===== src/rtl/tjrpu_wb_pkg.sv =====
// Shared types and default sizing for the tjrpu Wishbone single-transfer initiator.
package tjrpu_wb_pkg;

  localparam int unsigned WBM_ADR_W          = 32;
  localparam int unsigned WBM_DAT_W          = 32;
  localparam int unsigned WBM_TIMEOUT_CYCLES = 255;
  localparam int unsigned WBM_CNT_W          = 16;

  typedef enum logic [1:0] {
    WBM_IDLE = 2'd0,
    WBM_BUS  = 2'd1,
    WBM_RESP = 2'd2
  } wbm_state_e;

endpackage


===== src/rtl/wbm_timeout_ctr.sv =====
// Loadable saturating cycle counter; tc_o flags that the next counted cycle is the LIMIT-th.
module wbm_timeout_ctr
  import tjrpu_wb_pkg::*;
#(
  parameter int unsigned CNT_W = WBM_CNT_W,
  parameter int unsigned LIMIT = WBM_TIMEOUT_CYCLES
) (
  input  logic clk_i,
  input  logic rst_i,
  input  logic load_i,
  input  logic inc_i,
  output logic tc_o
);

  logic [CNT_W-1:0] cnt_q, cnt_d;
  logic             tc_q, tc_d;

  always_comb begin
    cnt_d = cnt_q;
    if (load_i) begin
      cnt_d = '0;
    end else if (inc_i && (cnt_q != {CNT_W{1'b1}})) begin
      cnt_d = cnt_q + CNT_W'(1);
    end
    tc_d = (cnt_d == CNT_W'(LIMIT - 1));
  end

  always_ff @(posedge clk_i) begin
    if (rst_i) begin
      cnt_q <= '0;
      tc_q  <= 1'b0;
    end else begin
      cnt_q <= cnt_d;
      tc_q  <= tc_d;
    end
  end

  assign tc_o = tc_q;

endmodule


===== src/rtl/la_wb_master.sv =====
// Wishbone classic single-transfer initiator with valid/ready command and response channels.
// Optional ack timeout is enabled by defining TJRPU_WBM_TIMEOUT_EN.
module la_wb_master
  import tjrpu_wb_pkg::*;
#(
  parameter  int unsigned ADR_W          = WBM_ADR_W,
  parameter  int unsigned DAT_W          = WBM_DAT_W,
  localparam int unsigned SEL_W          = DAT_W / 8,
  parameter  int unsigned TIMEOUT_CYCLES = WBM_TIMEOUT_CYCLES
) (
  input  logic             wb_clk_i,
  input  logic             wb_rst_i,
  input  logic             cmd_valid,
  output logic             cmd_ready,
  input  logic             cmd_we,
  input  logic [ADR_W-1:0] cmd_adr,
  input  logic [DAT_W-1:0] cmd_dat,
  input  logic [SEL_W-1:0] cmd_sel,
  output logic             rsp_valid,
  input  logic             rsp_ready,
  output logic [DAT_W-1:0] rsp_dat,
  output logic             rsp_err,
  output logic             wbm_cyc_o,
  output logic             wbm_stb_o,
  output logic             wbm_we_o,
  output logic [ADR_W-1:0] wbm_adr_o,
  output logic [DAT_W-1:0] wbm_dat_o,
  output logic [SEL_W-1:0] wbm_sel_o,
  input  logic             wbm_ack_i,
  input  logic [DAT_W-1:0] wbm_dat_i
);

  if ((DAT_W % 8) != 0 || TIMEOUT_CYCLES < 1 || TIMEOUT_CYCLES > 65535) begin : g_bad_cfg
    $error("la_wb_master: DAT_W must be a multiple of 8 and TIMEOUT_CYCLES within 1..65535");
  end

  wbm_state_e       state_q, state_d;
  logic             cmd_ready_q, cmd_ready_d;
  logic             cyc_q, cyc_d;
  logic             we_q, we_d;
  logic [ADR_W-1:0] adr_q, adr_d;
  logic [DAT_W-1:0] dat_q, dat_d;
  logic [SEL_W-1:0] sel_q, sel_d;
  logic             rsp_valid_q, rsp_valid_d;
  logic [DAT_W-1:0] rsp_dat_q, rsp_dat_d;
  logic             accept_c;

  assign accept_c = (state_q == WBM_IDLE) && cmd_valid && cmd_ready_q;

`ifdef TJRPU_WBM_TIMEOUT_EN
  logic rsp_err_q, rsp_err_d;
  logic tmo_tc;

  wbm_timeout_ctr #(
    .CNT_W (WBM_CNT_W),
    .LIMIT (TIMEOUT_CYCLES)
  ) u_timeout_ctr (
    .clk_i  (wb_clk_i),
    .rst_i  (wb_rst_i),
    .load_i (accept_c),
    .inc_i  ((state_q == WBM_BUS) && !wbm_ack_i),
    .tc_o   (tmo_tc)
  );

  assign rsp_err = rsp_err_q;
`else
  assign rsp_err = 1'b0;
`endif

  // Next-state and registered-output logic
  always_comb begin
    state_d     = state_q;
    cmd_ready_d = cmd_ready_q;
    cyc_d       = cyc_q;
    we_d        = we_q;
    adr_d       = adr_q;
    dat_d       = dat_q;
    sel_d       = sel_q;
    rsp_valid_d = rsp_valid_q;
    rsp_dat_d   = rsp_dat_q;
`ifdef TJRPU_WBM_TIMEOUT_EN
    rsp_err_d   = rsp_err_q;
`endif
    unique case (state_q)
      WBM_IDLE: begin
        cmd_ready_d = 1'b1;
        if (accept_c) begin
          we_d        = cmd_we;
          adr_d       = cmd_adr;
          dat_d       = cmd_dat;
          sel_d       = cmd_sel;
          cyc_d       = 1'b1;
          cmd_ready_d = 1'b0;
          state_d     = WBM_BUS;
        end
      end
      WBM_BUS: begin
        if (wbm_ack_i) begin
          cyc_d       = 1'b0;
          rsp_dat_d   = we_q ? '0 : wbm_dat_i;
          rsp_valid_d = 1'b1;
`ifdef TJRPU_WBM_TIMEOUT_EN
          rsp_err_d   = 1'b0;
`endif
          state_d     = WBM_RESP;
        end
`ifdef TJRPU_WBM_TIMEOUT_EN
        else if (tmo_tc) begin
          cyc_d       = 1'b0;
          rsp_dat_d   = '0;
          rsp_valid_d = 1'b1;
          rsp_err_d   = 1'b1;
          state_d     = WBM_RESP;
        end
`endif
      end
      WBM_RESP: begin
        if (rsp_ready) begin
          rsp_valid_d = 1'b0;
          cmd_ready_d = 1'b1;
          state_d     = WBM_IDLE;
        end
      end
      default: begin
        state_d     = WBM_IDLE;
        cyc_d       = 1'b0;
        rsp_valid_d = 1'b0;
        cmd_ready_d = 1'b0;
      end
    endcase
  end

  always_ff @(posedge wb_clk_i) begin
    if (wb_rst_i) begin
      state_q     <= WBM_IDLE;
      cmd_ready_q <= 1'b0;
      cyc_q       <= 1'b0;
      we_q        <= 1'b0;
      adr_q       <= '0;
      dat_q       <= '0;
      sel_q       <= '0;
      rsp_valid_q <= 1'b0;
      rsp_dat_q   <= '0;
`ifdef TJRPU_WBM_TIMEOUT_EN
      rsp_err_q   <= 1'b0;
`endif
    end else begin
      state_q     <= state_d;
      cmd_ready_q <= cmd_ready_d;
      cyc_q       <= cyc_d;
      we_q        <= we_d;
      adr_q       <= adr_d;
      dat_q       <= dat_d;
      sel_q       <= sel_d;
      rsp_valid_q <= rsp_valid_d;
      rsp_dat_q   <= rsp_dat_d;
`ifdef TJRPU_WBM_TIMEOUT_EN
      rsp_err_q   <= rsp_err_d;
`endif
    end
  end

  assign cmd_ready = cmd_ready_q;
  assign rsp_valid = rsp_valid_q;
  assign rsp_dat   = rsp_dat_q;
  assign wbm_cyc_o = cyc_q;
  assign wbm_stb_o = cyc_q;
  assign wbm_we_o  = we_q;
  assign wbm_adr_o = adr_q;
  assign wbm_dat_o = dat_q;
  assign wbm_sel_o = sel_q;

endmodule

===== config.mk =====
export PLATFORM = asap7
export DESIGN_NAME = la_wb_master
export DESIGN_NICKNAME = d
export VERILOG_FILES = /design/src/rtl/tjrpu_wb_pkg.sv /design/src/rtl/wbm_timeout_ctr.sv /design/src/rtl/la_wb_master.sv
export SDC_FILE = /design/constraint.sdc
export NUM_CORES = 1
export LEC_CHECK = 0
export CAP_MARGIN = 30
export CORE_MARGIN = 1
export CORE_UTILIZATION = 50
export CORNER = BC
export DETAILED_ROUTE_END_ITERATION = 8
export DONT_BUFFER_PORTS = 1
export GPL_TIMING_DRIVEN = 0
export PLACE_DENSITY = 0.75
export SKIP_LAST_GASP = 1
export SYNTH_ARGS = -nofsm -noshare
export SYNTH_HDL_FRONTEND = slang
export SYNTH_HIERARCHICAL = 1
export SYNTH_MINIMUM_KEEP_SIZE = 0
export SYNTH_SLANG_ARGS = --single-unit

===== constraint.sdc =====
# times in ps, capacitances in fF
create_clock -name wb_clk_i -period 240 [get_ports wb_clk_i]
set_input_delay 60 -clock wb_clk_i [delete_from_list [all_inputs] [get_ports wb_clk_i]]
set_output_delay 60 -clock wb_clk_i [all_outputs]
set_load 1 [all_outputs]

* Word-level counts from Yosys, hierarchy flattened
Index checks and enable logic that the tools add are counted.
** Cells by class
- Muxes and demuxes :: 14
- Reductions and logical operators :: 9
- Bitwise gates (word level) :: 3
- Equal/unequal tests :: 5
** Operator list (number)
- 2-to-1 mux 32 bit :: 1
- one-hot mux 1 bit (3 select lines) :: 3
- AND reduction 3 bit :: 3
- 2-to-1 mux 1 bit :: 6
- 2-to-1 mux 2 bit :: 3
- inequality test 2 bit (second input constant) :: 3
- one-hot mux 2 bit (3 select lines) :: 1
- AND reduction 2 bit :: 3
- inverter 1 bit :: 3
- == test 2 x 1 -> 1 bit (second input constant) :: 1
- == test 2 bit (second input constant) :: 1
- logical AND 1 bit :: 2
- logical NOT 2 bit :: 1
** Storage, ports and cells
- Register bits :: 106
- Output and inout port bits :: 106

* Depth between registers and ports, before layout
Gate-level depths: netlist of the first run.
- Depth after elaboration :: 5
- Mapped depth :: 6
- Depth with buffers taken out :: 3

* Worst setup path before layout of the first run
OpenSTA, ideal clock, no wires.
- Kind :: input port to flip-flop
- Start point :: input wb_rst_i
- End point :: register adr_q[3], in the netlist wbm_adr_o[3]
- Arrival :: 160.4 ps
- Stages :: 6
- Setup slack :: 64.6 ps
- Data required time :: 225.0 ps
- Cells stage by stage :: BUFx3 INVx3 BUFx6f BUFx2 AND5x1 AO21x2
** RTL lines
- start: declaration :: line la_wb_master.sv:12 : input logic wb_rst_i,
- end signal: assignment :: line la_wb_master.sv:152 : adr_q <= adr_d;
- end: declaration :: line la_wb_master.sv:41 : logic [ADR_W-1:0] adr_q, adr_d;

* Worst setup path in the final report of the first run
- Start point :: register cmd_ready_q, in the netlist cmd_ready
- End point :: output cmd_ready
** RTL lines
- start: declaration :: line la_wb_master.sv:38 : logic cmd_ready_q, cmd_ready_d;
- start signal: assignment :: line la_wb_master.sv:149 : cmd_ready_q <= cmd_ready_d;
- end: declaration :: line la_wb_master.sv:14 : output logic cmd_ready,
No word-level cell between the ends.

==> results of run 1 <==
==> cells by family after synthesis <==
kind of cell,synth area share
compound gates,0.143
buf+inv,0.148
flops,0.399
other cells,0.000565
simple gates,0.309
==> cell type report <==
type | instances | area [sq um] | share of cell area
clock inverters | 6 | 0.758 | 0.00922
plain buffers | 72 | 6.58 | 0.0800
multi-input cells | 350 | 35.0 | 0.426
inverters | 110 | 4.90 | 0.0596
clock buffers | 10 | 1.36 | 0.0165
tie cells | 1 | 0.0437 | 0.000532
flip-flops and latches | 106 | 30.9 | 0.376
well taps | 90 | 2.62 | 0.0319
==> sequential cells by signal (all words and copies together) (netlist names) <==
name,count
cmd_ready,1
wbm_cyc_o,1
wbm_sel_o,4
wbm_adr_o,32
wbm_we_o,1
state_q,2
rsp_dat,32
rsp_valid,1
wbm_dat_o,32
==> worst max path at each step <==
stage                              end  slack (ps)  cells past startpoint
after detailed placement  wbm_adr_o[5]          51                      6
after CTS                    cmd_ready          27                      2
after global placement    wbm_adr_o[6]          53                      6
after global routing         cmd_ready          21                      2
final                        cmd_ready          29                      2
after floorplan           wbm_adr_o[3]          65                      6
==> placed cells by master, fill, tap and decap left out, types with 2 or more instances in the layout <==
cell type  netlist  routed
INVx3            1       4
BUFx3            7       7
INVx1          108     108
BUFx2           53      53
AO21x2          68      68
DFFHQNx1       106     106
AND5x1         101     101
OA21x2           4       4
AO21x1          33      33
NOR2x1         101     101
INVx5            1       2
BUFx12f          3       3
OR3x1            3       3
AND2x2          31      31
BUFx6f           9       9
BUFx4            0       9
AOI21x1          2       2
==> layer usage <==
layer	global-route usage	share of wire
M2	0.218	0.36
M3	0.188	0.42
M4	0.0622	0.16
M5	0.0397	0.062
M6	0	0.00055
M7	0	0
==> critical path, stage by stage (launching register included) <==
cell      delay (ps)
DFFHQNx1          41
INVx1             27
BUFx2             31
==> power groups by stage <==
| stage | clock network (mW) | logic (mW) | registers [mW] |
|---|---|---|---|
| 6_report | 0.410 | 0.224 | 0.733 |
| 5_1_grt | 0.432 | 0.235 | 0.735 |
| 4_1_cts | 0.412 | 0.225 | 0.733 |
| 3_5_place_dp | 0 | 0.224 | 0.760 |
| 3_3_place_gp | 0 | 0.222 | 0.759 |
| 2_1_floorplan | 0 | 0.200 | 0.757 |
==> synthesized netlist by cell type (all sizes together), types with 2 or more instances <==
master | n | area, sq um
AND2 | 32 | 2.86
AND5 | 101 | 11.8
AO21 | 101 | 9.83
AOI21 | 2 | 0.233
BUF | 72 | 6.58
DFFHQN | 106 | 30.9
INV | 110 | 4.90
NOR2 | 101 | 8.84
OA21 | 4 | 0.408
OR3 | 3 | 0.262
==> through the flow <==
| step | util | hold slack, ps | power (mW) |
|---|---|---|---|
| after global placement | 0.533 | 47.8 | 0.981 |
| after global routing | 0.547 | 10.5 | 1.40 |
| after detailed placement | 0.533 | 47.2 | 0.984 |
| final | 0.547 | 12.7 | 1.37 |
| after CTS | 0.547 | 12.2 | 1.37 |
| after floorplan | - | 46.5 | 0.957 |
==> run summary, run 1 <==
# nets final = 756
Die area = 209 sq um
M2 WL = 646 um
Period utilisation layout = 0.879
Pleak = 52.0 nW
Flop pwr share = 0.536
Pin count of the biggest net entering global routing = 19
Sink of the worst hold path = state_q[1]
Core area = 150 sq um
Req. time, crit path = 180 ps
CTS tree = done
Startpoint types = flip-flop
Final min period = 211 ps
Clock buffer depth = 2
Outcome = completed
Final setup vio count = 0
Antenna Cells = 0
Final Wtd Congestion = 0.603
Chip Width = 14.4 um
Design area = 82.2 sq um
1st-iter DRT viols = 169
WS Path Type = reg -> out
Finished Layout Cells = 745
Detailed placement HPWL = 1390 um
Final Max Tran Viols = 0
Post-CTS Hold Fix Bufs = 0
Synth warn = 32
Gate Count Post-Synth = 639
Setup TNS = 0 ps
Fill cell count = 804
Clk sink count = 106
Max H-tree Level = 3
Clock Skews = 4.08 ps
Max Fclk = 4.74 GHz
Area grow syn2layout = 6.12%
Final ANT Viol Nets = 0
GRT Util Overall = 0.103
Setup WS pre-CTS = 51.4 ps
Max cap viols = 0
Post-CTS Setup Repair Bufs = 0
RSZ-0062 raised after global routing = no
Final hold viol count = 0
Root Driver = BUFx4
Worst-Margin Slew = 50.5 ps
Pwr dens = 16,600 mW/mm^2
Sw Pwr = 0.392 mW
Worst Path Max Fanout = 10
Arr. time, crit path = 151 ps
M3 WL = 772 um
Path type of the worst min-delay path = in -> reg
Register area share after synthesis = 0.399
Synth async-reset ratio = 0
Num rows = 45
WL final = 1820 um
Post-CTS sizing = 0
Routed wl M4 = 285 um
Logic gate share of total power = 0.164
Clock Power Share = 0.300
Flop2flop setup slack = 65 ps
RR Startpoint = state_q[1]
Mapped Area = 77.4 sq um
Reg2reg path depth = 5
Worst-Skew Late Latency = 51 ps
Yosys cell types = 24
WL per Instance = 2.44 um
First-pass GRT wire length = 2760 um
Placed insts = 729
Vias in the first global route = 5,457
IO Count = 212
Die Y = 14.4 um
Seq cells post-synth = 106
Worst flop-to-flop path endpoint = wbm_adr_o[29]
Initial core utilization = 0.515
IO Port Bufs = 0
Crit end category = output port
Worst hold start = rsp_ready
Ys flop type = DFFHQNx1
Syn nets = 745
Share of cells above drive strength 1 = 0.302
P_int = 0.975 mW
PnR worst setup slack = 29.0 ps
Drt drc = 0
Hold Path Cell Cnt = 2
Highest ir drop seen on vdd = 4.42 mV
Routed via count = 5,753
Vias per cell = 7.72
Switching portion of total power = 0.287
Clk slew on worst S/H paths = 24 ps
Worst Setup SP = cmd_ready
Grt ovf = 0
DP Area = 80.1 sq um
Num CTS Buffers = 9
Syn avg cell area = 0.121 sq um
Drt pass-1 iters = 4
Max-slew headroom = 0.842
Power figures use the tool's default switching activity.
==> run 2, diff against run 1 <==
- HOLD_SLACK_MARGIN: unset -> 5.0
- MAX_ROUTING_LAYER: unset -> M5
- SETUP_SLACK_MARGIN: unset -> 40.0
==> run 2 against run 1 <==
  * Clock-buffer cell count unchanged
  * Maximum frequency is 12% higher
  * Total power rose by 0.16%
  * Worst setup slack better by 23 ps
  * Via count is 0.59% lower
  * Sequential power about the same
  * Utilization grew 0.21 points
  * Die area is the same
  * First-iteration DRC count shrank 11%
  * Design area rose by 0.39%
  * Clock skew up 0.17 ps
  * Non-clock buffer count up 3
  * Largest cell class unchanged
  * Highest routed layer is now M5
==> run summary, run 2 (synthesis gave the netlist of run 1 again) <==
Setup TNS = 0 ps (unchanged)
Num rows = 45 (unchanged)
Worst-Margin Slew = 50.3 ps (-0.258 ps)
Register area = 30.9 sq um (about the same)
Placed insts = 729 (unchanged)
Flop pwr share = 0.535 (about the same)
Highest ir drop seen on vdd = 4.42 mV (about the same)
Design area = 82.5 sq um (+0.39%)
Final min period = 188 ps (-23.1 ps)
Vias in the first global route = 5,461 (+0.073%)
CP delay by family, top = flip-flops
Worst Setup SP = wbm_we_o
Crit end category = output port
Max Fclk = 5.32 GHz (+12%)
Drt drc = 0 (unchanged)
Final hold viol count = 0 (unchanged)
IO Port Bufs = 0 (unchanged)
Clock Power Share = 0.299 (about the same)
Clock buffer depth = 2 (unchanged)
Vias per cell = 7.65 (-0.99%)
Worst-Skew Late Latency = 51 ps (about the same)
Grt ovf = 0 (unchanged)
Final Wtd Congestion = 0.652 (+8.0%)
Root Driver = BUFx4
CP bufs+invs = 2 (unchanged)
Req. time, crit path = 180 ps (about the same)
First-pass GRT wire length = 2750 um (-0.36%)
Period utilisation layout = 0.783 (-0.0963)
IO Count = 212 (unchanged)
WS Path Type = reg -> out
1st-iter DRT viols = 150 (-11%)
CP max stage cell = DFFHQNx2
Drt pass-1 iters = 4 (unchanged)
Fill cell count = 801 (-0.37%)
Clock Skews = 4.25 ps (+0.167 ps)
Outcome = completed
Max incr delay on CP = 45 ps (+4 ps)
Detailed placement HPWL = 1390 um (unchanged)
Max cap viols = 0 (unchanged)
Sw Pwr = 0.391 mW (-0.12%)
Area of the multi-input gates = 35.0 sq um (unchanged)
Final Max Tran Viols = 0 (unchanged)
Startpoint types = flip-flop
M2 WL = 670 um (+3.7%)
DP Area = 80.1 sq um (unchanged)
Worst Path Max Fanout = 10 (unchanged)
Worst hold start = rsp_ready
Routed wl M4 = 263 um (-7.7%)
RSZ-0062 raised after global routing = no
Antenna Cells = 0 (unchanged)
Core area = 150 sq um (unchanged)
Crit-path cells = BUFx3 -> INVx1
Clk sink count = 106 (unchanged)
Arr. time, crit path = 128 ps (-23 ps)
Pin count of the biggest net entering global routing = 19 (unchanged)
WL per Instance = 2.43 um (-0.29%)
Post-CTS Hold Fix Bufs = 0 (unchanged)
M3 WL = 765 um (-0.91%)
GRT Util Overall = 0.134 (+0.0310)
Uppermost layer routed = M5
CTS tree = done
RR Startpoint = state_q[1]
Share of cells above drive strength 1 = 0.309 (+0.00622)
Routed via count = 5,719 (-0.59%)
Initial core utilization = 0.515 (unchanged)
Num CTS Buffers = 9 (unchanged)
Die area = 209 sq um (unchanged)
Max-slew headroom = 0.843 (about the same)
Die Y = 14.4 um (unchanged)
# nets final = 759 (+0.40%)
P_int = 0.978 mW (+0.26%)
Max H-tree Level = 3 (unchanged)
Commonest cells after routing, fill and taps aside = 107 x INVx1, 105 x DFFHQNx1, 101 x NOR2x1, 101 x AND5x1, 68 x AO21x2
Final setup vio count = 0 (unchanged)
Area grow syn2layout = 6.53%
Finished Layout Cells = 748 (+0.40%)
Logic gate share of total power = 0.166 (+0.002)
Pwr dens = 16,600 mW/mm^2 (-0.23%)
Chip Width = 14.4 um (unchanged)
Commonest non-fill, non-tap cell in the layout = INVx1
Clk slew on worst S/H paths = 24 ps (about the same)
Final ANT Viol Nets = 0 (unchanged)
Path type of the worst min-delay path = in -> reg
WL final = 1820 um (+0.11%)
Pleak = 52.4 nW (+0.74%)
Switching portion of total power = 0.286 (-0.000777)
==> run 2: cell types whose count changed in the layout (fill, tap and decap cells not counted), sizes merged <==
cell / before / now
BUF: 82 / 85
==> run 2: worst paths after layout <==
check	to	slack (ps)	depth (start not counted)
setup / recovery	wbm_we_o	52	2
hold / removal	state_q[1]	13	2
setup reg to reg	wbm_adr_o[29]	66	5
hold reg to reg	wbm_cyc_o	48	2
==> run 2: what timing repair did <==
action / CTS / global route
setup buffers: 1 / 2
resized for setup: 4 / 0
setup endpoints to repair: 2 / 1
==> run 2: power by group through the flow <==
| stage | clock [mW] | combinational [mW] | sequential (mW) |
|---|---|---|---|
| CTS | 0.412 | 0.226 | 0.733 |
| finish | 0.409 | 0.228 | 0.733 |
| floorplan | 0 | 0.200 | 0.757 |
| detailed placement | 0 | 0.224 | 0.760 |
| global route | 0.431 | 0.238 | 0.735 |
| global placement | 0 | 0.222 | 0.759 |
==> run 2: through the flow <==
stage	setup slack, ps	power [mW]	utilization	hold slack [ps]
after floorplan	64.6	0.957	-	46.5
after global placement	52.8	0.981	0.533	47.9
after detailed placement	51.3	0.984	0.533	47.2
after CTS	40.8	1.37	0.548	12.2
after global routing	45.2	1.40	0.549	10.7
final	52.1	1.37	0.549	12.8
==> run 2: final cells by class <==
type	instances	share of cell area
Sequential cell	106	0.375
Timing Repair Buffer	3	0.00318
Clock buffer	10	0.0164
Clock inverter	6	0.00919
Multi-Input combinational cell	350	0.424
Inverter	110	0.0596
Tie cell	1	0.000530
Tap cell	90	0.0318
Buffer	72	0.0800
==> run 2: layer usage <==
| metal | track usage | up-vias |
|---|---|---|
| M4 | 0.0605 | 119 |
| M3 | 0.185 | 496 |
| M1 | - | 2189 |
| M7 | - | - |
| M2 | 0.220 | 2915 |
| M5 | 0.0434 | 0 |
| M6 | - | 0 |
